The PDK used here is ASAP7 with modified .lib files: the timing, capacitance and power values were changed, while the .lef, .gds and wire RC files are unchanged. All results below are for the modified .lib, and differ from what the original PDK gives.

**src/rtl/uart_pkg.sv**
```systemverilog
// uart_pkg: shared UART frame state encodings, line levels and parity helper
package uart_pkg;
   typedef enum logic [2:0] {IDLE, START, DATA, PARITY, STOP} uart_state_e;
   localparam logic PAR_EVEN = 1'b0;
   localparam logic PAR_ODD = 1'b1;
   localparam logic LINE_IDLE = 1'b1;
   localparam logic START_BIT = 1'b0;
   function automatic logic calc_parity(input logic [8:0] data, input logic typ);
      return (^data) ^ (typ == PAR_ODD);
   endfunction
endpackage

```
**src/rtl/uart_tx_frame_if.sv**
```systemverilog
// uart_tx_frame_if: byte handshake and serial line between TX data source and transmitter
interface uart_tx_frame_if #(parameter int DATA_WIDTH = 8);
   logic [DATA_WIDTH-1:0] p_data;
   logic data_valid;
   logic par_en;
   logic par_typ;
   logic tx_out;
   logic busy;
   modport master(output p_data, data_valid, par_en, par_typ, input tx_out, busy);
   modport slave(input p_data, data_valid, par_en, par_typ, output tx_out, busy);
endinterface

```
**src/rtl/uart_tx_serializer.sv**
```systemverilog
// uart_tx_serializer: latched data word and bit counter, presents the next bit to put on the line
module uart_tx_serializer #(parameter int DATA_WIDTH = 8) (
   input  logic                  clk,
   input  logic                  rst,
   input  logic                  load,
   input  logic                  run,
   input  logic [DATA_WIDTH-1:0] din,
   output logic [DATA_WIDTH-1:0] data,
   output logic                  ser_bit,
   output logic                  ser_done
);
   localparam int CW = $clog2(DATA_WIDTH);
   logic [CW-1:0] cnt, cnt_n;
   // next bit is data[0] when leaving START, otherwise the bit after the one on the line
   always_comb begin
      cnt_n = cnt + 1'b1;
      ser_bit = run ? data[cnt_n] : data[0];
      ser_done = run && (cnt == CW'(DATA_WIDTH - 1));
   end
   // load restarts the count at bit 0, run steps one bit per cycle
   always_ff @(posedge clk or negedge rst)
      if (!rst) begin
         data <= '0;
         cnt <= '0;
      end else if (load) begin
         data <= din;
         cnt <= '0;
      end else if (run)
         cnt <= cnt_n;
endmodule

```
**src/rtl/uart_tx_frame.sv**
```systemverilog
// uart_tx_frame: UART frame transmitter; define UART_TX_TWO_STOP_EN for two stop bits
module uart_tx_frame
   import uart_pkg::*;
#(parameter int DATA_WIDTH = 8) (
   input logic clk,
   input logic rst,
   uart_tx_frame_if.slave bus
);
   uart_state_e state, nxt;
   logic [DATA_WIDTH-1:0] ser_data;
   logic ser_bit, ser_done, par_bit, accept;
   logic tx_q, busy_q, tx_d, busy_d, par_en_q, par_typ_q;
`ifdef UART_TX_TWO_STOP_EN
   logic stop_ph;
   // second stop cycle is the one following a STOP cycle
   always_ff @(posedge clk or negedge rst)
      if (!rst) stop_ph <= 1'b0;
      else stop_ph <= (state == STOP);
`endif
   assign accept = bus.data_valid & ~busy_q;
   assign par_bit = calc_parity(9'(ser_data), par_typ_q);
   assign bus.tx_out = tx_q;
   assign bus.busy = busy_q;
   uart_tx_serializer #(.DATA_WIDTH(DATA_WIDTH)) u_ser (
      .clk(clk), .rst(rst), .load(accept), .run(state == DATA),
      .din(bus.p_data), .data(ser_data), .ser_bit(ser_bit), .ser_done(ser_done)
   );
   // next state, and line/busy values decoded from it so both outputs are registered
   always_comb begin
      nxt = IDLE;
      case (state)
         IDLE:   nxt = accept ? START : IDLE;
         START:  nxt = DATA;
         DATA:   nxt = ser_done ? (par_en_q ? PARITY : STOP) : DATA;
         PARITY: nxt = STOP;
`ifdef UART_TX_TWO_STOP_EN
         STOP:   nxt = !stop_ph ? STOP : accept ? START : IDLE;
`else
         STOP:   nxt = accept ? START : IDLE;
`endif
         default: nxt = IDLE;
      endcase
      tx_d = (nxt == START) ? START_BIT : (nxt == DATA) ? ser_bit : (nxt == PARITY) ? par_bit : LINE_IDLE;
`ifdef UART_TX_TWO_STOP_EN
      busy_d = (nxt inside {START, DATA, PARITY}) || (nxt == STOP && state != STOP);
`else
      busy_d = nxt inside {START, DATA, PARITY};
`endif
   end
   // state and output registers; frame options are captured with the data word
   always_ff @(posedge clk or negedge rst)
      if (!rst) begin
         state <= IDLE;
         tx_q <= LINE_IDLE;
         busy_q <= 1'b0;
         par_en_q <= 1'b0;
         par_typ_q <= 1'b0;
      end else begin
         state <= nxt;
         tx_q <= tx_d;
         busy_q <= busy_d;
         if (accept) begin
            par_en_q <= bus.par_en;
            par_typ_q <= bus.par_typ;
         end
      end
endmodule

```
**src/flat_wrapper.sv**
```systemverilog
// flat-port wrapper written by rule: the top's interface ports become plain ports
module uart_tx_frame_flat import uart_pkg::*;
#(parameter int DATA_WIDTH = 8)
  (clk, rst, bus_p_data, bus_data_valid, bus_par_en, bus_par_typ, bus_tx_out, bus_busy);
  uart_tx_frame_if #(.DATA_WIDTH(DATA_WIDTH)) bus_i ();
  input logic clk;
  input logic rst;
  input wire logic [$bits(bus_i.p_data)-1:0] bus_p_data;
  input wire logic [$bits(bus_i.data_valid)-1:0] bus_data_valid;
  input wire logic [$bits(bus_i.par_en)-1:0] bus_par_en;
  input wire logic [$bits(bus_i.par_typ)-1:0] bus_par_typ;
  output wire logic [$bits(bus_i.tx_out)-1:0] bus_tx_out;
  output wire logic [$bits(bus_i.busy)-1:0] bus_busy;
  assign bus_i.p_data = bus_p_data;
  assign bus_i.data_valid = bus_data_valid;
  assign bus_i.par_en = bus_par_en;
  assign bus_i.par_typ = bus_par_typ;
  assign bus_tx_out = bus_i.tx_out;
  assign bus_busy = bus_i.busy;
  uart_tx_frame #(.DATA_WIDTH(DATA_WIDTH)) u_core (.clk(clk), .rst(rst), .bus(bus_i));
endmodule
```
**config.mk**
```make
export PLATFORM = asap7
export DESIGN_NAME = uart_tx_frame_flat
export DESIGN_NICKNAME = d
export VERILOG_FILES = /design/src/rtl/uart_pkg.sv /design/src/rtl/uart_tx_frame_if.sv /design/src/rtl/uart_tx_serializer.sv /design/src/rtl/uart_tx_frame.sv /design/src/flat_wrapper.sv
export SDC_FILE = /design/constraint.sdc
export NUM_CORES = 1
export LEC_CHECK = 0
export BC_NLDM_LIB_FILES = /design/modified/asap7sc7p5t_AO_RVT_FF_nldm_211120.lib /design/modified/asap7sc7p5t_INVBUF_RVT_FF_nldm_220122.lib /design/modified/asap7sc7p5t_OA_RVT_FF_nldm_211120.lib /design/modified/asap7sc7p5t_SIMPLE_RVT_FF_nldm_211120.lib /design/modified/asap7sc7p5t_SEQ_RVT_FF_nldm_220123.lib
export BUFFER_PORTS_ARGS = -buffer_cell BUFx4_ASAP7_75t_R
export CORE_UTILIZATION = 50
export CORNER = BC
export DETAILED_ROUTE_END_ITERATION = 10
export PLACE_DENSITY = 0.74
export SETUP_SLACK_MARGIN = 20.0
export SYNTH_ARGS = -nofsm -noshare
export SYNTH_HDL_FRONTEND = slang
export SYNTH_SLANG_ARGS = --single-unit
```
**constraint.sdc**
```tcl
# times in ps, capacitances in fF
create_clock -name clk -period 126 [get_ports clk]
set_input_delay 18.9 -clock clk [delete_from_list [all_inputs] [get_ports clk]]
set_output_delay 18.9 -clock clk [all_outputs]
set_load 0.5 [all_outputs]
```
**asap7_excerpts/config.mk**
```make
# Some lines of asap7/config.mk
# The design's config.mk overrides what is set with ?=.
export DONT_USE_CELLS          = *x1p*_ASAP7* *xp*_ASAP7*
export DONT_USE_CELLS          += SDF* ICG*
export IO_PLACER_H             ?= M4
export IO_PLACER_V             ?= M5
export MIN_ROUTING_LAYER       ?= M2
export MIN_CLK_ROUTING_LAYER   ?= M4
export MAX_ROUTING_LAYER       ?= M7
```
**asap7_excerpts/tech.lef**
```lef
# Some lines of asap7/lef/asap7_tech_1x_201209.lef
LAYER M2
  TYPE ROUTING ;
  DIRECTION HORIZONTAL ;
  WIDTH 0.018 ;
  PITCH 0.045 0.036 ;
END M2
LAYER M3
  TYPE ROUTING ;
  DIRECTION VERTICAL ;
  PITCH 0.036 ;
  WIDTH 0.018 ;
END M3
LAYER M4
  TYPE ROUTING ;
  DIRECTION HORIZONTAL ;
  PITCH 0.048 ;
  WIDTH 0.024 ;
END M4
LAYER M5
  TYPE ROUTING ;
  DIRECTION VERTICAL ;
  PITCH 0.048 ;
  WIDTH 0.024 ;
END M5
LAYER M6
  TYPE ROUTING ;
  DIRECTION HORIZONTAL ;
  PITCH 0.064 ;
  WIDTH 0.032 ;
END M6
LAYER M7
  TYPE ROUTING ;
  DIRECTION VERTICAL ;
  PITCH 0.064 ;
  WIDTH 0.032 ;
  TYPE ROUTING ;
  DIRECTION VERTICAL ;
END M7
# Some lines of asap7/lef/asap7sc7p5t_28_R_1x_220121a.lef
SITE asap7sc7p5t
  CLASS CORE ;
  SIZE 0.054 BY 0.270 ;
END asap7sc7p5t
```
**asap7_excerpts/setRC.tcl**
```tcl
# Some lines of asap7/setRC.tcl
# Resistance in kohm and capacitance in fF, per um of wire. Final timing uses extracted values instead.
set_layer_rc -layer M2 -resistance 4.62311E-02 -capacitance 1.84542E-01
set_layer_rc -layer M3 -resistance 3.63251E-02 -capacitance 1.53955E-01
set_layer_rc -layer M4 -resistance 2.03083E-02 -capacitance 1.89434E-01
set_layer_rc -layer M5 -resistance 1.93005E-02 -capacitance 1.71593E-01
set_layer_rc -layer M6 -resistance 1.18619E-02 -capacitance 1.76146E-01
set_layer_rc -layer M7 -resistance 1.25311E-02 -capacitance 1.47030E-01
set_wire_rc -signal -resistance 3.23151E-02 -capacitance 1.73323E-01
set_wire_rc -clock -resistance 5.13971E-02 -capacitance 1.44549E-01
```
**asap7_excerpts/modified/cells.lib**
```liberty
/* modified .lib: these are not the original PDK's values */
/* An excerpt, not the whole library; the values are the modified ones that the flow read. It holds,
   for a selection of cell families, the type with the most instances after synthesis of the first
   run. It also covers part of the worst setup path after layout of the first run. Some of that
   path's arcs have their delay table, with only the index points near the path's slews and loads.
   The other tables are samples, cut to their first index points. All files have the units and
   conditions of the first. Other cells, attributes and tables are omitted. */
/* /design/modified/asap7sc7p5t_AO_RVT_FF_nldm_211120.lib (modified) */
library (asap7sc7p5t_AO_RVT_FF_nldm_211120) {
  delay_model : table_lookup;
  capacitive_load_unit (1,ff);
  leakage_power_unit : "1pW";
  time_unit : "1ps";
  voltage_unit : "1V";
  nom_voltage : 0.77;
  lu_table_template (delay_template_7x7_x1) {
    variable_1 : input_net_transition;
    variable_2 : total_output_net_capacitance;
  }
  power_lut_template (power_template_7x7_x1) {
    variable_1 : input_transition_time;
    variable_2 : total_output_net_capacitance;
  }
  cell (AO21x1_ASAP7_75t_R) {
    area : 0.08748;
    leakage_power () {
      value : 42.6479;
    }
    pin (Y) {
      direction : output;
      function : "(A1 * A2) + (B)";
      max_capacitance : 46.08;
      timing () {
        related_pin : "A1";
        timing_sense : positive_unate;
        timing_type : combinational;
        cell_rise (delay_template_7x7_x1) {
          index_1 ("5, 10");
          index_2 ("0.72, 1.44");
          values ( \
            "9.72135, 11.5147", \
            "10.4135, 12.2098" \
          );
        }
      }
      internal_power () {
        related_pin : "B";
        when : "(!A1 * !A2)";
        rise_power (power_template_7x7_x1) {
          index_1 ("5, 10");
          index_2 ("0.72, 1.44");
          values ( \
            "0.214248, 0.224328", \
            "0.203961, 0.212255" \
          );
        }
      }
    }
    pin (A1) {
      direction : input;
      capacitance : 0.688209;
      rise_capacitance : 0.688209;
      fall_capacitance : 0.678873;
    }
    pin (A2) {
      direction : input;
      capacitance : 0.703932;
      rise_capacitance : 0.703932;
      fall_capacitance : 0.703741;
    }
    pin (B) {
      direction : input;
      capacitance : 0.704254;
      rise_capacitance : 0.695768;
      fall_capacitance : 0.704254;
    }
  }
}
/* /design/modified/asap7sc7p5t_INVBUF_RVT_FF_nldm_220122.lib (modified) */
library (asap7sc7p5t_INVBUF_RVT_FF_nldm_211120) {
  lu_table_template (delay_template_7x7_x1) {
    variable_1 : input_net_transition;
    variable_2 : total_output_net_capacitance;
  }
  cell (BUFx2_ASAP7_75t_R) {
    area : 0.0729;
    leakage_power () {
      value : 92.1973;
    }
    pin (Y) {
      direction : output;
      function : "A";
      max_capacitance : 92.16;
      timing () {
        related_pin : "A";
        timing_sense : positive_unate;
        timing_type : combinational;
        cell_rise (delay_template_7x7_x1) {
          index_1 ("5, 10");
          index_2 ("1.44, 2.88");
          values ( \
            "11.678, 13.7827", \
            "13.0813, 15.1805" \
          );
        }
      }
    }
    pin (A) {
      direction : input;
      capacitance : 0.588583;
      rise_capacitance : 0.588583;
      fall_capacitance : 0.58824;
    }
  }
  cell (INVx1_ASAP7_75t_R) {
    area : 0.04374;
    leakage_power () {
      value : 30.9854;
    }
    pin (Y) {
      direction : output;
      function : "!A";
      max_capacitance : 46.08;
      timing () {
        related_pin : "A";
        timing_sense : negative_unate;
        timing_type : combinational;
        cell_fall (delay_template_7x7_x1) {
          index_1 ("5, 10, 20");
          index_2 ("0.72, 1.44");
          values ( \
            "2.7692, 3.76349", \
            "3.48715, 4.68266", \
            "4.39043, 5.99452" \
          );
        }
      }
    }
    pin (A) {
      direction : input;
      capacitance : 0.724739;
      rise_capacitance : 0.724699;
      fall_capacitance : 0.724739;
    }
  }
}
/* /design/modified/asap7sc7p5t_OA_RVT_FF_nldm_211120.lib (modified) */
library (asap7sc7p5t_OA_RVT_FF_nldm_211120) {
  lu_table_template (delay_template_7x7_x1) {
    variable_1 : input_net_transition;
    variable_2 : total_output_net_capacitance;
  }
  cell (OA211x2_ASAP7_75t_R) {
    area : 0.11664;
    leakage_power () {
      value : 84.5999;
    }
    pin (Y) {
      direction : output;
      function : "(A1 * B * C) + (A2 * B * C)";
      max_capacitance : 92.16;
      timing () {
        related_pin : "A1";
        timing_sense : positive_unate;
        timing_type : combinational;
        cell_rise (delay_template_7x7_x1) {
          index_1 ("5, 10");
          index_2 ("1.44, 2.88, 5.76");
          values ( \
            "9.87309, 11.3442, 13.7739", \
            "10.5971, 12.0194, 14.4608" \
          );
        }
      }
    }
    pin (A1) {
      direction : input;
      capacitance : 0.649399;
      rise_capacitance : 0.643967;
      fall_capacitance : 0.649399;
    }
    pin (A2) {
      direction : input;
      capacitance : 0.684503;
      rise_capacitance : 0.68408;
      fall_capacitance : 0.684503;
    }
    pin (B) {
      direction : input;
      capacitance : 0.52442;
      rise_capacitance : 0.52442;
      fall_capacitance : 0.516349;
    }
    pin (C) {
      direction : input;
      capacitance : 0.536713;
      rise_capacitance : 0.536713;
      fall_capacitance : 0.52697;
    }
  }
}
/* /design/modified/asap7sc7p5t_SIMPLE_RVT_FF_nldm_211120.lib (modified) */
library (asap7sc7p5t_SIMPLE_RVT_FF_nldm_250407) {
  lu_table_template (delay_template_7x7) {
    variable_1 : input_net_transition;
    variable_2 : total_output_net_capacitance;
  }
  power_lut_template (power_template_7x7) {
    variable_1 : input_transition_time;
    variable_2 : total_output_net_capacitance;
  }
  cell (AND3x1_ASAP7_75t_R) {
    area : 0.08748;
    cell_leakage_power : 36.7549;
    leakage_power () {
      value : 36.7549;
    }
    pin (Y) {
      direction : output;
      function : "(A * B * C)";
      max_capacitance : 46.08;
      timing () {
        related_pin : "A";
        timing_sense : positive_unate;
        timing_type : combinational;
        cell_rise (delay_template_7x7) {
          index_1 ("5, 10");
          index_2 ("0.72, 1.44");
          values ( \
            "10.262, 11.9299", \
            "11.0801, 12.7387" \
          );
        }
      }
    }
    pin (A) {
      direction : input;
      capacitance : 0.712121;
      rise_capacitance : 0.71114;
      fall_capacitance : 0.712121;
    }
    pin (B) {
      direction : input;
      capacitance : 0.667567;
      rise_capacitance : 0.667567;
      fall_capacitance : 0.655391;
    }
    pin (C) {
      direction : input;
      capacitance : 0.703505;
      rise_capacitance : 0.703505;
      fall_capacitance : 0.690491;
    }
  }
  cell (NAND2x1_ASAP7_75t_R) {
    area : 0.08748;
    cell_leakage_power : 75.2135;
    leakage_power () {
      value : 75.2135;
    }
    pin (Y) {
      direction : output;
      function : "(!A) + (!B)";
      max_capacitance : 46.08;
      timing () {
        related_pin : "A";
        timing_sense : negative_unate;
        timing_type : combinational;
        cell_rise (delay_template_7x7) {
          index_1 ("5, 10");
          index_2 ("0.72, 1.44");
          values ( \
            "4.96316, 6.24461", \
            "6.01215, 7.30125" \
          );
        }
      }
    }
    pin (A) {
      direction : input;
      capacitance : 1.1653;
      rise_capacitance : 1.1653;
      fall_capacitance : 1.12893;
    }
    pin (B) {
      direction : input;
      capacitance : 1.16699;
      rise_capacitance : 1.16526;
      fall_capacitance : 1.16699;
    }
  }
  cell (NOR2x1_ASAP7_75t_R) {
    area : 0.08748;
    cell_leakage_power : 41.7443;
    leakage_power () {
      value : 41.7443;
    }
    pin (Y) {
      direction : output;
      function : "(!A * !B)";
      max_capacitance : 46.08;
      timing () {
        related_pin : "B";
        timing_sense : negative_unate;
        timing_type : combinational;
        cell_rise (delay_template_7x7) {
          index_1 ("5, 10, 20");
          index_2 ("2.88, 5.76");
          values ( \
            "6.44606, 10.5318", \
            "7.28514, 11.3862", \
            "9.00262, 13.124" \
          );
        }
      }
    }
    pin (A) {
      direction : input;
      capacitance : 1.50343;
      rise_capacitance : 1.4528;
      fall_capacitance : 1.50343;
    }
    pin (B) {
      direction : input;
      capacitance : 1.52378;
      rise_capacitance : 1.52378;
      fall_capacitance : 1.52108;
    }
  }
  cell (OR2x4_ASAP7_75t_R) {
    area : 0.11664;
    cell_leakage_power : 139.786;
    leakage_power () {
      value : 139.786;
    }
    pin (Y) {
      direction : output;
      function : "(A) + (B)";
      max_capacitance : 184.32;
    }
    pin (A) {
      direction : input;
      capacitance : 0.636048;
      rise_capacitance : 0.62247;
      fall_capacitance : 0.636048;
    }
    pin (B) {
      direction : input;
      capacitance : 0.634835;
      rise_capacitance : 0.634835;
      fall_capacitance : 0.634196;
    }
  }
  cell (OR3x2_ASAP7_75t_R) {
    area : 0.10206;
    pin (Y) {
      direction : output;
      function : "(A) + (B) + (C)";
      max_capacitance : 92.16;
      timing () {
        related_pin : "C";
        timing_sense : positive_unate;
        timing_type : combinational;
        cell_fall (delay_template_7x7) {
          index_1 ("5, 10");
          index_2 ("1.44, 2.88, 5.76, 11.52");
          values ( \
            "21.7411, 24.3433, 28.5403, 35.5991", \
            "22.5381, 25.1356, 29.3315, 36.3917" \
          );
        }
      }
    }
    pin (A) {
      direction : input;
      capacitance : 0.726574;
      rise_capacitance : 0.726574;
      fall_capacitance : 0.725425;
    }
    pin (B) {
      direction : input;
      capacitance : 0.680579;
      rise_capacitance : 0.667434;
      fall_capacitance : 0.680579;
    }
    pin (C) {
      direction : input;
      capacitance : 0.714183;
      rise_capacitance : 0.699708;
      fall_capacitance : 0.714183;
    }
  }
  cell (TIEHIx1_ASAP7_75t_R) {
    area : 0.04374;
    cell_leakage_power : 0.484314;
    leakage_power () {
      value : 0.484314;
    }
    pin (H) {
      direction : output;
      function : "1";
    }
  }
  cell (XNOR2x2_ASAP7_75t_R) {
    area : 0.16038;
    cell_leakage_power : 78.7262;
    leakage_power () {
      value : 78.7262;
    }
    pin (Y) {
      direction : output;
      function : "(A * B) + (!A * !B)";
      max_capacitance : 92.16;
      timing () {
        related_pin : "A";
        timing_sense : non_unate;
        timing_type : combinational;
        cell_rise (delay_template_7x7) {
          index_1 ("5, 10");
          index_2 ("1.44, 2.88, 5.76");
          values ( \
            "12.2338, 13.5716, 15.9734", \
            "12.9155, 14.2565, 16.6558" \
          );
        }
      }
      internal_power () {
        related_pin : "B";
        rise_power (power_template_7x7) {
          index_1 ("5, 10, 20");
          index_2 ("1.44, 2.88");
          values ( \
            "2.01158, 2.04332", \
            "1.99236, 2.02221", \
            "1.98071, 2.01115" \
          );
        }
      }
    }
    pin (A) {
      direction : input;
      capacitance : 1.158;
      rise_capacitance : 1.15114;
      fall_capacitance : 1.158;
    }
    pin (B) {
      direction : input;
      capacitance : 1.08534;
      rise_capacitance : 1.08534;
      fall_capacitance : 0.982492;
    }
  }
}
/* /design/modified/asap7sc7p5t_SEQ_RVT_FF_nldm_220123.lib (modified) */
library (asap7sc7p5t_SEQ_RVT_FF_nldm_220123) {
  lu_table_template (delay_template_7x7) {
    variable_1 : input_net_transition;
    variable_2 : total_output_net_capacitance;
  }
  power_lut_template (passive_power_template_7x1) {
    variable_1 : input_transition_time;
  }
  cell (DFFASRHQNx1_ASAP7_75t_R) {
    area : 0.37908;
    leakage_power () {
      value : 162.07;
    }
    pin (QN) {
      direction : output;
      function : "IQN";
      max_capacitance : 46.08;
      timing () {
        related_pin : "CLK";
        timing_sense : non_unate;
        timing_type : rising_edge;
        cell_rise (delay_template_7x7) {
          index_1 ("10, 20, 40, 80");
          index_2 ("0.72, 1.44, 2.88, 5.76");
          values ( \
            "19.2295, 21.0005, 23.9167, 28.7547", \
            "20.5834, 22.3546, 25.2706, 30.1101", \
            "22.5537, 24.3179, 27.2347, 32.0739", \
            "25.12, 26.893, 29.808, 34.6442" \
          );
        }
      }
    }
    pin (CLK) {
      direction : input;
      capacitance : 0.553467;
      rise_capacitance : 0.553467;
      fall_capacitance : 0.553254;
      internal_power () {
        when : "(!D * !RESETN * !SETN * !QN)";
        rise_power (passive_power_template_7x1) {
          index_1 ("5, 10, 20");
          values ( \
            "0.451575, 0.445041, 0.438712" \
          );
        }
      }
    }
    pin (D) {
      direction : input;
      capacitance : 0.685772;
      rise_capacitance : 0.685772;
      fall_capacitance : 0.682562;
    }
    pin (RESETN) {
      direction : input;
      capacitance : 0.8832;
      rise_capacitance : 0.8832;
      fall_capacitance : 0.880333;
    }
    pin (SETN) {
      direction : input;
      capacitance : 1.28091;
      rise_capacitance : 1.27832;
      fall_capacitance : 1.28091;
    }
    ff (IQN,IQNN) {
      clear : "!SETN";
      clocked_on : "CLK";
      next_state : "!D";
      preset : "!RESETN";
    }
  }
}
```
(results with the modified .lib)
# == Use of the excerpt's cells after synthesis of the first run ==
# synth_cells_by_type
cell_type,n,area_um2
DFFASRHQNx1,18,6.823
XNOR2x2,11,1.764
INVx1,11,0.481
AO21x1,9,0.787
NAND2x1,8,0.700
AND3x1,7,0.612
NOR2x1,7,0.612
OA211x2,6,0.700
OR2x4,2,0.233
OR3x2,2,0.204
BUFx2,2,0.146
TIEHIx1,1,0.044
types not in the excerpt (11),13,1.648
total,97,14.755

# == Worst setup path after layout of the first run, arc by arc ==
# With extracted wires. A load is pins plus wire; the timer also models wire resistance, so a delay can differ from the table's value at that load.
# layout_launch
path_type,reg2reg
launch_clk_at_ps,29.5
# layout_path_arcs
cell_type,pins,edge_in_out,input_wire_delay_ps,in_slew_ps,fanout,load_cap_fF,arc_delay_ps,t_out_ps
DFFASRHQNx1,CLK to QN,rise to rise,0.0,20.3,2,1.63,22.7,52.2
INVx1,A to Y,rise to fall,0.1,9.9,1,0.92,3.8,56.1
OR3x2,C to Y,fall to fall,0.1,4.4,4,3.55,25.1,81.3
OR4x1,A to Y,fall to fall,0.2,14.2,2,2.55,27.0,108.5
NOR2x1,B to Y,fall to rise,0.2,17.5,3,3.26,9.0,117.6
OR2x6,A to Y,rise to rise,0.3,13.4,1,0.82,14.2,132.2
# layout_path_end
t_arrival_ps,132.3
required_time_ps,150.3
path_slack_ps,18.0

(results with the modified .lib)
==> metrics.txt, run 1 <==
Detail Route Antenna Nets=0; WP data arrival=between 100 and 150 ps; hpwl dp=191 um; CP delay by family, top=simple AND/OR/NAND/NOR gates; Core Area=~28 um^2; setup_tns=0 ps; Slew Limit Fails=0; outcome=finished, final reports clean; Slew @ Worst Pin=~37 ps; Async SR Flop Fraction=between 90% and 100%; M2 GRT Util=roughly an eighth; cells after synthesis=97; DR pass1 iterations=2; Final #Nets=~150; worst path bufs/invs=1; Synth warnings=1; Hold Vio Cnt, Final=0; crit-path cells=INVx1 > OR3x2 > OR4x1 > NOR2x1 > OR2x6; RSZ-0062 raised after global routing=yes; Clock transition at path regs=20 ps; wire length per cell=between 1 and 1.5 um; DR DRC count=0; area occupied by multi-input gates=7.49 um^2; GR Util M3=between 10% and 20%; row cnt=19; Worst Setup Start Kind=register; Pwr per Cell Area=between 100,000 and 150,000 mW/mm^2; MaxCap Viol Count=0; synth cell count leaders=DFFASRHQNx1, INVx1, XNOR2x2, AO21x1, NAND2x1; Port Buffers=14; CP Capture Type=register; Setup Crit Path Kind=register to register; layout cell share with drive strength beyond 1=39.4%; Tmin final=~110 ps; clock sinks=18; top-count cell post-synth=DFFASRHQNx1; Layout Utilization=between 60% and 70%; H-tree levels=1; final setup vio count=0; die width=~7.4 um; synth-to-layout area growth=29.1%; switching power=~0.00056 W; Starting Density=between 50% and 60%; Combinational Power Share=a little under two thirds; routability congestion estimate=approximately 0.51; period utilisation layout=approximately 86%; Ports=15; Crit path largest cell delay=about 27 ps; Tot GR Track Use=5.78%; total wire length=246 um; TritonCTS clock tree=built; Die Y=~7.4 um; Max VDD drop=between 40,000 and 50,000 uV; Seq pwr share=31.0%; post-synthesis sequential area ratio=between 40% and 50%; Avg Inst Size Synth=0.152 um^2; area leader, netlist=DFFASRHQNx1; Switching Share=between 20% and 30%; GR Overflow Total=0; first-pass GRT wire length=~420 um; Main synth FF type=DFFASRHQNx1; initial DRC count=20; vias per cell=around 5.6; root buffer cell=BUFx2; final worst slack=18.0 ps; Worst Path Max Fanout=4; clock share of power=between 5 and 6%; Unique masters post-synth=23; Hold Crit Class=primary input to async pin; Worst slew margin=88.4%; flop2flop setup slack=18 ps; Crit-path slowest cell=OR4x1; Pint=between 0.001 and 0.0015 W; Yosys top cell area share=46.2%; FF+latch area=6.82 um^2; Synth area leaders=DFFASRHQNx1, XNOR2x2, AO21x1; Worst-Skew Late Latency=30 ps; CTS buffer count=3; Via Count=981; fill count=133; M4 Usage GRT=~2.1%; Hold-fix buffers, CTS=0; most used routing layer in global routing=M2; Peak Freq=9260 MHz; pre-CTS setup slack=about 12 ps; Worst Skew=roughly 2.2 ps; Netlist Area Pre-Place=~15 um^2; number of global-route vias before repair=948; largest net degree at the start of global routing=19; CP required=150 ps; ANT cells=0; #FFs+latches synth=18; Clock Path Buffers=2; die footprint=55.2 um^2; Leakage=between 7 and 8 nW
-- final cells by class --
| type | instances | area share, % |
|---|---|---|
| clock buffer | 3 | 1.15 |
| inverter | 11 | 2.53 |
| multi-input combinational | 65 | 39.4 |
| sequential | 18 | 35.8 |
| tap | 38 | 5.82 |
| tie | 18 | 4.13 |
| timing repair buffer | 22 | 11.2 |
-- flip-flops by register name, indices dropped and copies added (netlist names) --
name / flops
u_core.par_typ_q: 1
u_core.par_en_q: 1
u_core.bus.busy: 1
u_core.bus.tx_out: 1
u_core.u_ser.cnt: 3
u_core.state: 3
u_core.u_ser.data: 8
-- worst register-to-register path, stage by stage, from the launching register on --
cell and delay (ps):
DFFASRHQNx1 23, INVx1 4, OR3x2 25, OR4x1 27, NOR2x1 9, OR2x6 15
-- stage by stage --
step | cell area [um^2] | hold slack (ps) | instances | power [W]
after floorplan | 15.6 | 6.00 | 114 | 0.00167
after global placement | 18.1 | 26.9 | 166 | 0.00178
after detailed placement | 18.1 | 26.6 | 166 | 0.00178
after CTS | 18.7 | 1.45 | 173 | 0.00191
after global routing | 19.0 | 1.47 | 175 | 0.00196
final | 19.0 | 1.41 | 175 | 0.00192
-- repair_timing --
action,CTS,global route
setup endpoints to repair,4,3
pin swaps,2,2
gates resized for setup,0,1
setup buffers,4,2
-- cell families (layout without fill, tap and decap cells) --
family | Yosys count | count (layout) | synth area share, %
AO/OA/AOI/OAI | 21 | 21 | 15.8
buffers and inverters | 13 | 36 | 4.25
flip-flops | 18 | 18 | 46.2
AND/OR/NAND/NOR | 32 | 32 | 20.4
XOR/XNOR | 12 | 12 | 13.0
other | 1 | 18 | 0.296
-- placed cells by master (no fill, tap or decap) --
cell,instances
OR2x2,1
OA21x2,2
DFFASRHQNx1,18
AO21x1,9
XNOR2x2,11
BUFx2,3
OR3x2,2
INVx1,11
OR2x4,1
AND2x2,2
OR4x1,1
AND5x2,1
NOR2x1,7
NOR3x1,1
NAND2x1,8
AOI211x1,1
AOI21x1,1
TIEHIx1,18
AO211x2,1
OR2x6,1
XOR2x2,1
BUFx4,14
OA211x2,6
BUFx3,8
AO32x1,1
AND3x1,7
-- final timing paths --
path | startpoint | endpoint | cells after the start
setup / recovery | u_core.state[2]$_DFF_PN0_ | u_core.state[0]$_DFF_PN0_ | 5
hold / removal | rst | u_core.u_ser.cnt[2]$_DFFE_PN0P_ | 1
setup reg to reg | u_core.state[2]$_DFF_PN0_ | u_core.state[0]$_DFF_PN0_ | 5
hold reg to reg | u_core.u_ser.data[1]$_DFFE_PN0P_ | u_core.u_ser.data[1]$_DFFE_PN0P_ | 2
max in group asynchronous | rst | u_core.bus.tx_out$_DFF_PN1_ | 1
min in group clk | bus_p_data[1] | u_core.u_ser.data[1]$_DFFE_PN0P_ | 2
-- layer usage --
metal  up-vias  wire [um]
M5           0          6
M1         385          -
M7           -          0
M4           8         19
M2         543         95
M6           0          0
M3          45        124
-- power by group through the flow --
| stage | logic [W] | registers (W) | clock network, W |
|---|---|---|---|
| after floorplan | 0.00107 | 0.000600 | 0 |
| after global placement | 0.00116 | 0.000618 | 0 |
| after detailed placement | 0.00116 | 0.000620 | 0 |
| after CTS | 0.00121 | 0.000599 | 0.000101 |
| after global routing | 0.00125 | 0.000604 | 0.000106 |
| final | 0.00122 | 0.000595 | 0.0000982 |
No activity file was read; power rests on OpenSTA's default activity.
==> inputs of run 2 (changes only) <==
--- a/config.mk
+++ b/config.mk
@@ -10,7 +10,7 @@
 export CORE_UTILIZATION = 50
 export CORNER = BC
 export DETAILED_ROUTE_END_ITERATION = 10
-export PLACE_DENSITY = 0.74
+export PLACE_DENSITY = 0.68
 export SETUP_SLACK_MARGIN = 20.0
 export SYNTH_ARGS = -nofsm -noshare
 export SYNTH_HDL_FRONTEND = slang
(results with the modified .lib)
==> metrics.txt, run 2 (synthesis results as in run 1) <==
outcome=finished, final reports clean; Starting Density=53.3%; GR Overflow Total=0; DR pass1 iterations=2; hpwl dp=~190 um; pre-CTS setup slack=roughly 12 ps; Ports=15; Slew @ Worst Pin=approximately 37 ps; Seq pwr share=about 31%; flop2flop setup slack=between 15 and 20 ps; Clock transition at path regs=22 ps; die width=approximately 7.4 um; Via Count=between 900 and 1k; Switching Share=28.6%; Port Buffers=14; final worst slack=~19 ps; Max VDD drop=approximately 53,000 uV; layout cell share with drive strength beyond 1=38.7%; Clock Path Buffers=2; root buffer cell=BUFx2; Worst Skew=between 2 and 2.5 ps; Reg-to-Reg End=u_core.state[0]$_DFF_PN0_; Hold Vio Cnt, Final=0; final setup vio count=0; reg2reg path depth=5; clock share of power=under 10%; Pint=~0.0014 W; largest reg by FF count=u_core.u_ser.data; CP startpoint=u_core.state[0]$_DFF_PN0_; wire length per cell=~1.4 um; Die Y=~7.4 um; fin area=roughly 19 um^2; switching power=about 0.00055 W; first-pass GRT wire length=408 um; Worst slew margin=about nine tenths; WP data arrival=between 100 and 150 ps; Pwr per Cell Area=about 100,000 mW/mm^2; Slew Limit Fails=0; biggest regs=u_core.u_ser.data x8, u_core.state x3, u_core.u_ser.cnt x3; period utilisation layout=between 80% and 90%; TritonCTS clock tree=built; synth-to-layout area growth=28.1%; number of global-route vias before repair=938; Final #Nets=151; worst setup path endpoint=u_core.state[0]$_DFF_PN0_; row cnt=19; setup_tns=0 ps; CTS buffer count=3; Combinational Power Share=between 60 and 70%; H-tree levels=1; ANT cells=0; Worst Setup Start Kind=register; largest net degree at the start of global routing=19; max FFs per register=8; Peak Freq=approximately 9400 MHz; FF-to-FF Start=u_core.state[0]$_DFF_PN0_; initial DRC count=22; Setup Crit Path Kind=register to register; Worst-Skew Late Latency=31 ps; DR DRC count=0; RSZ-0062 raised after global routing=yes; MaxCap Viol Count=0; Leakage=approximately 7.8 nW; Worst Path Max Fanout=3; Tmin final=about 110 ps; Hold Crit Class=primary input to async pin; commonest cells after routing, fill and taps aside=DFFASRHQNx1, TIEHIx1, BUFx4, INVx1, XNOR2x2; total wire length=248 um; clock sinks=18; Detail Route Antenna Nets=0; CP Capture Type=register; CP required=approximately 150 ps; die footprint=around 55 um^2; placed inst area=roughly 18 um^2; Tot GR Track Use=under 10%; vias per cell=between 5 and 6; fill count=approximately 150; routability congestion estimate=between 0.5 and 0.6; Core Area=between 20 and 30 um^2
-- run 2: cell types whose count changed in the layout (fill, tap and decap cells not counted) --
cell	delta
BUFx4f	+1
AND5x2	-1
AND5x1	+1
BUFx3	-1
-- run 2: timing repair --
action,4_1_cts,5_1_grt
resized for setup,0,0
setup buffers,4,1
hold buffers,0,0
endpoints found under the setup margin,4,3
pin swaps,2,3
-- run 2: worst min-delay path by stage --
| stage | slack, ps | startpoint | to | cells past startpoint |
|---|---|---|---|---|
| floorplan | 6 | rst | u_core.bus.tx_out$_DFF_PN1_ | 0 |
| global placement | 27 | u_core.u_ser.data[1]$_DFFE_PN0P_ | u_core.u_ser.data[1]$_DFFE_PN0P_ | 2 |
| detailed placement | 28 | u_core.u_ser.data[1]$_DFFE_PN0P_ | u_core.u_ser.data[1]$_DFFE_PN0P_ | 2 |
| CTS | 0.5 | rst | u_core.state[2]$_DFF_PN0_ | 1 |
| global route | 0.2 | rst | u_core.state[1]$_DFF_PN0_ | 1 |
| finish | 0.1 | rst | u_core.state[1]$_DFF_PN0_ | 1 |
-- run 2: power by group through the flow --
stage,clock network [W],logic [W],registers (W)
after global placement,0,0.00116,0.000619
after detailed placement,0,0.00116,0.000620
after CTS,0.000126,0.00121,0.000599
after floorplan,0,0.00107,0.000600
after global routing,0.000130,0.00124,0.000607
final,0.000124,0.00121,0.000598
-- run 2: critical path: stages (launching register included) --
cell         delay, ps
DFFASRHQNx1         23
INVx1                5
OR3x2               22
OR4x1               26
NOR2x1              10
OR2x6               15
-- run 2: final cells by class --
cell class | instances | area [um^2] | share of cell area (%)
clock buffers | 4 | 0.335 | 1.77
inverters | 11 | 0.481 | 2.55
multi-input cells | 65 | 7.32 | 38.7
flip-flops and latches | 18 | 6.82 | 36.1
well taps | 38 | 1.11 | 5.86
tie cells | 18 | 0.787 | 4.17
repair buffers | 21 | 2.04 | 10.8
-- run 2: per-layer routing --
layer  vias to the layer above  routed length [um]  global-route usage (%)
M7                           -                   0                       0
M6                           0                   0                       0
M5                           0                   9                    2.37
M4                          10                  18                    2.17
M3                          39                 121                    11.4
M2                         564                  98                    11.6
M1                         384                   -                       -
-- run 2: metrics by stage --
| step | utilization [%] | cells | power, W | hold WS, ps |
|---|---|---|---|---|
| final | 68.2 | 175 | 0.00193 | 0.133 |
| after global routing | 68.2 | 175 | 0.00198 | 0.156 |
| after CTS | 67.9 | 174 | 0.00193 | 0.505 |
| after detailed placement | 65.4 | 166 | 0.00178 | 27.6 |
| after global placement | 65.4 | 166 | 0.00178 | 27.5 |
| after floorplan | - | 114 | 0.00167 | 6.00 |
==> inputs of run 3 (changes only) <==
--- a/config.mk
+++ b/config.mk
@@ -5,12 +5,13 @@
 export SDC_FILE = /design/constraint.sdc
 export NUM_CORES = 1
 export LEC_CHECK = 0
+export ABC_AREA = 1
 export BC_NLDM_LIB_FILES = /design/modified/asap7sc7p5t_AO_RVT_FF_nldm_211120.lib /design/modified/asap7sc7p5t_INVBUF_RVT_FF_nldm_220122.lib /design/modified/asap7sc7p5t_OA_RVT_FF_nldm_211120.lib /design/modified/asap7sc7p5t_SIMPLE_RVT_FF_nldm_211120.lib /design/modified/asap7sc7p5t_SEQ_RVT_FF_nldm_220123.lib
 export BUFFER_PORTS_ARGS = -buffer_cell BUFx4_ASAP7_75t_R
 export CORE_UTILIZATION = 50
 export CORNER = BC
 export DETAILED_ROUTE_END_ITERATION = 10
-export PLACE_DENSITY = 0.68
+export PLACE_DENSITY = 0.7
 export SETUP_SLACK_MARGIN = 20.0
 export SYNTH_ARGS = -nofsm -noshare
 export SYNTH_HDL_FRONTEND = slang
==> constraint.sdc (replaced) <==
# times in ps, capacitances in fF
create_clock -name clk -period 90 [get_ports clk]
set_input_delay 13.5 -clock clk [delete_from_list [all_inputs] [get_ports clk]]
set_output_delay 13.5 -clock clk [all_outputs]
set_load 0.5 [all_outputs]
(results with the modified .lib)
==> metrics.txt, run 3 <==
outcome=complete, but fails checks; failing checks=setup timing; CP startpoint=u_core.bus.busy$_DFF_PN0_; clock sinks=18; period utilisation layout=104%; Netlist Area Pre-Place=roughly 16 um^2; Crit path largest cell delay=25 ps; area leader, netlist=DFFASRHQNx1; Worst Hold End=u_core.u_ser.data[2]$_DFFE_PN0P_; cells after synthesis=112; DR pass1 iterations=2; M2 GRT Util=a little over an eighth; H-tree levels=1; hpwl dp=about 220 um; GR Util M3=roughly 14%; Slew @ Worst Pin=approximately 40 ps; Yosys top cell area share=roughly two fifths; Main synth FF type=DFFASRHQNx1; RSZ-0062 raised after global routing=yes; biggest regs=u_core.u_ser.data x8, u_core.state x3, u_core.u_ser.cnt x3; largest reg by FF count=u_core.u_ser.data; ANT cells=0; most used cell along the critical path=BUFx6f; flop2flop setup slack=-2 ps; fill count=approximately 140; Max VDD drop=between 80,000 and 90,000 uV; Tot GR Track Use=around 6.5%; Worst Setup Start Kind=register; non-filler cells, final=214; max FFs per register=8; M4 Usage GRT=under 10%; post-synthesis sequential area ratio=between 40% and 50%; layout cell share with drive strength beyond 1=between 40% and 50%; total wire length=around 300 um; Pwr per Cell Area=roughly 150,000 mW/mm^2; Crit-path slowest cell=DFFASRHQNx1; first-pass GRT wire length=just under 500 um; vias per cell=5.35; commonest cells after routing, fill and taps aside=NOR2x1, DFFASRHQNx1, TIEHIx1, BUFx3, BUFx4; Setup Crit Path Kind=register to primary output; MaxCap Viol Count=0; die footprint=between 50 and 60 um^2; Hold Vio Cnt, Final=0; final setup vio count=3; Cells after DPL=roughly 190; number of global-route vias before repair=~1.2k; Synth warnings=1; CTS buffer count=3; Worst Path Max Fanout=2; Via Count=1,144; pre-CTS setup slack=-2.04 ps; synth cell count leaders=NOR2x1, DFFASRHQNx1, INVx1, AO21x1, OAI21x1; Die Y=about 7.7 um; Starting Density=between 50% and 60%; Ports=15; die width=between 7 and 8 um; synth-to-layout area growth=42.3%; Unique masters post-synth=27; commonest non-fill, non-tap cell in the layout=NOR2x1; Hold Path Origin=bus_p_data[2]; Clock transition at path regs=about 23 ps; Hold Path Depth=2; Detail Route Antenna Nets=0; CP Capture Type=primary output; Slew Limit Fails=0; top-count cell post-synth=NOR2x1; TritonCTS clock tree=built; Async SR Flop Fraction=100%; Layout Utilization=~76%; setup_tns=-6.81 ps; Core Area=approximately 30 um^2; crit-path cells=BUFx6f > INVx2 > BUFx6f; Reg-to-Reg End=u_core.bus.tx_out$_DFF_PN1_; Peak Freq=10,600 MHz; final worst slack=-4.04 ps; Avg Inst Size Synth=between 0.1 and 0.15 um^2; FF-to-FF Start=u_core.u_ser.cnt[0]$_DFFE_PN0P_; Tmin final=around 94 ps; Worst slew margin=just under 90%; most used routing layer in global routing=M3; Clock Path Buffers=2; WP data arrival=around 81 ps; Synth area leaders=DFFASRHQNx1, NOR2x1, XOR2x2; Worst-Skew Late Latency=around 31 ps; reg2reg path depth=8; Leakage=11.1 nW; Hold Worst Slack=between 1.5 and 2 ps; row cnt=20; Final #Nets=188; root buffer cell=BUFx2; Hold Crit Class=primary input to register; Worst Skew=between 2 and 3 ps; CP required=about 77 ps; wire length per cell=1.38 um; initial DRC count=21; #FFs+latches synth=18; largest net degree at the start of global routing=19; GR Overflow Total=0; DR DRC count=0; routability congestion estimate=0.521; Port Buffers=14
==> run 3: worst max path at each step <==
stage | to | slack, ps | cells after the start
after floorplan | u_core.bus.tx_out$_DFF_PN1_ | 0.2 | 6
after global placement | u_core.bus.tx_out$_DFF_PN1_ | 0.01 | 8
after detailed placement | u_core.bus.tx_out$_DFF_PN1_ | -2 | 8
after CTS | bus_busy | -5 | 3
after global routing | bus_busy | -6 | 3
final | bus_busy | -4 | 3
==> run 3: stage by stage <==
step,power (W),cell area [um^2]
2_1_floorplan,0.00275,17.3
3_3_place_gp,0.00299,20.6
3_5_place_dp,0.00302,20.6
4_1_cts,0.00334,22.3
5_1_grt,0.00348,23.2
6_report,0.00340,23.2
==> run 3: cell type report <==
cell class / count / area (um^2) / share of cell area, %
tie cells: 18 / 0.787 / 3.40
well taps: 40 / 1.17 / 5.03
inverters: 14 / 0.773 / 3.33
repair buffers: 44 / 4.75 / 20.5
multi-input cells: 76 / 8.54 / 36.9
flip-flops and latches: 18 / 6.82 / 29.4
clock buffers: 4 / 0.335 / 1.45
==> run 3: where the power goes <==
part	internal, W	switching (W)
logic	0.00145	0.000948
clock network	0.0000714	0.000102
registers	0.000662	0.000166
total	0.00218	0.00122
==> run 3: critical path, delay by kind of cell (launching register included) <==
family	cells	cell delay (ps)
buf+inv	3	24
flops	1	25
==> run 3: per-layer routing <==
metal  vias up  wire length (um)
M7           -                 0
M6           0                 0
M5           0                11
M4          13                26
M3          50               157
M2         630               101
M1         451                 -
==> run 3: repair_timing <==
| item | in CTS | in global routing |
|---|---|---|
| setup buffers | 7 | 3 |
| gates resized for setup | 14 | 6 |
| endpoints found under the setup margin | 15 | 20 |
| cloned | 1 | 0 |
| endpoints found under the hold margin | 19 | 4 |
| hold buffers | 2 | 4 |
| pin swaps | 10 | 7 |
==> run 3: cell families (layout without fill, tap and decap cells) <==
logic type | count (synthesis) | in the layout | synth area share, %
DFF | 18 | 18 | 41.9
other | 1 | 18 | 0.269
buffers and inverters | 17 | 62 | 6.89
AOI/OAI and AO/OA | 24 | 24 | 15.0
and+or+nand+nor | 41 | 41 | 24.8
xor gates and xnor gates | 11 | 11 | 11.1
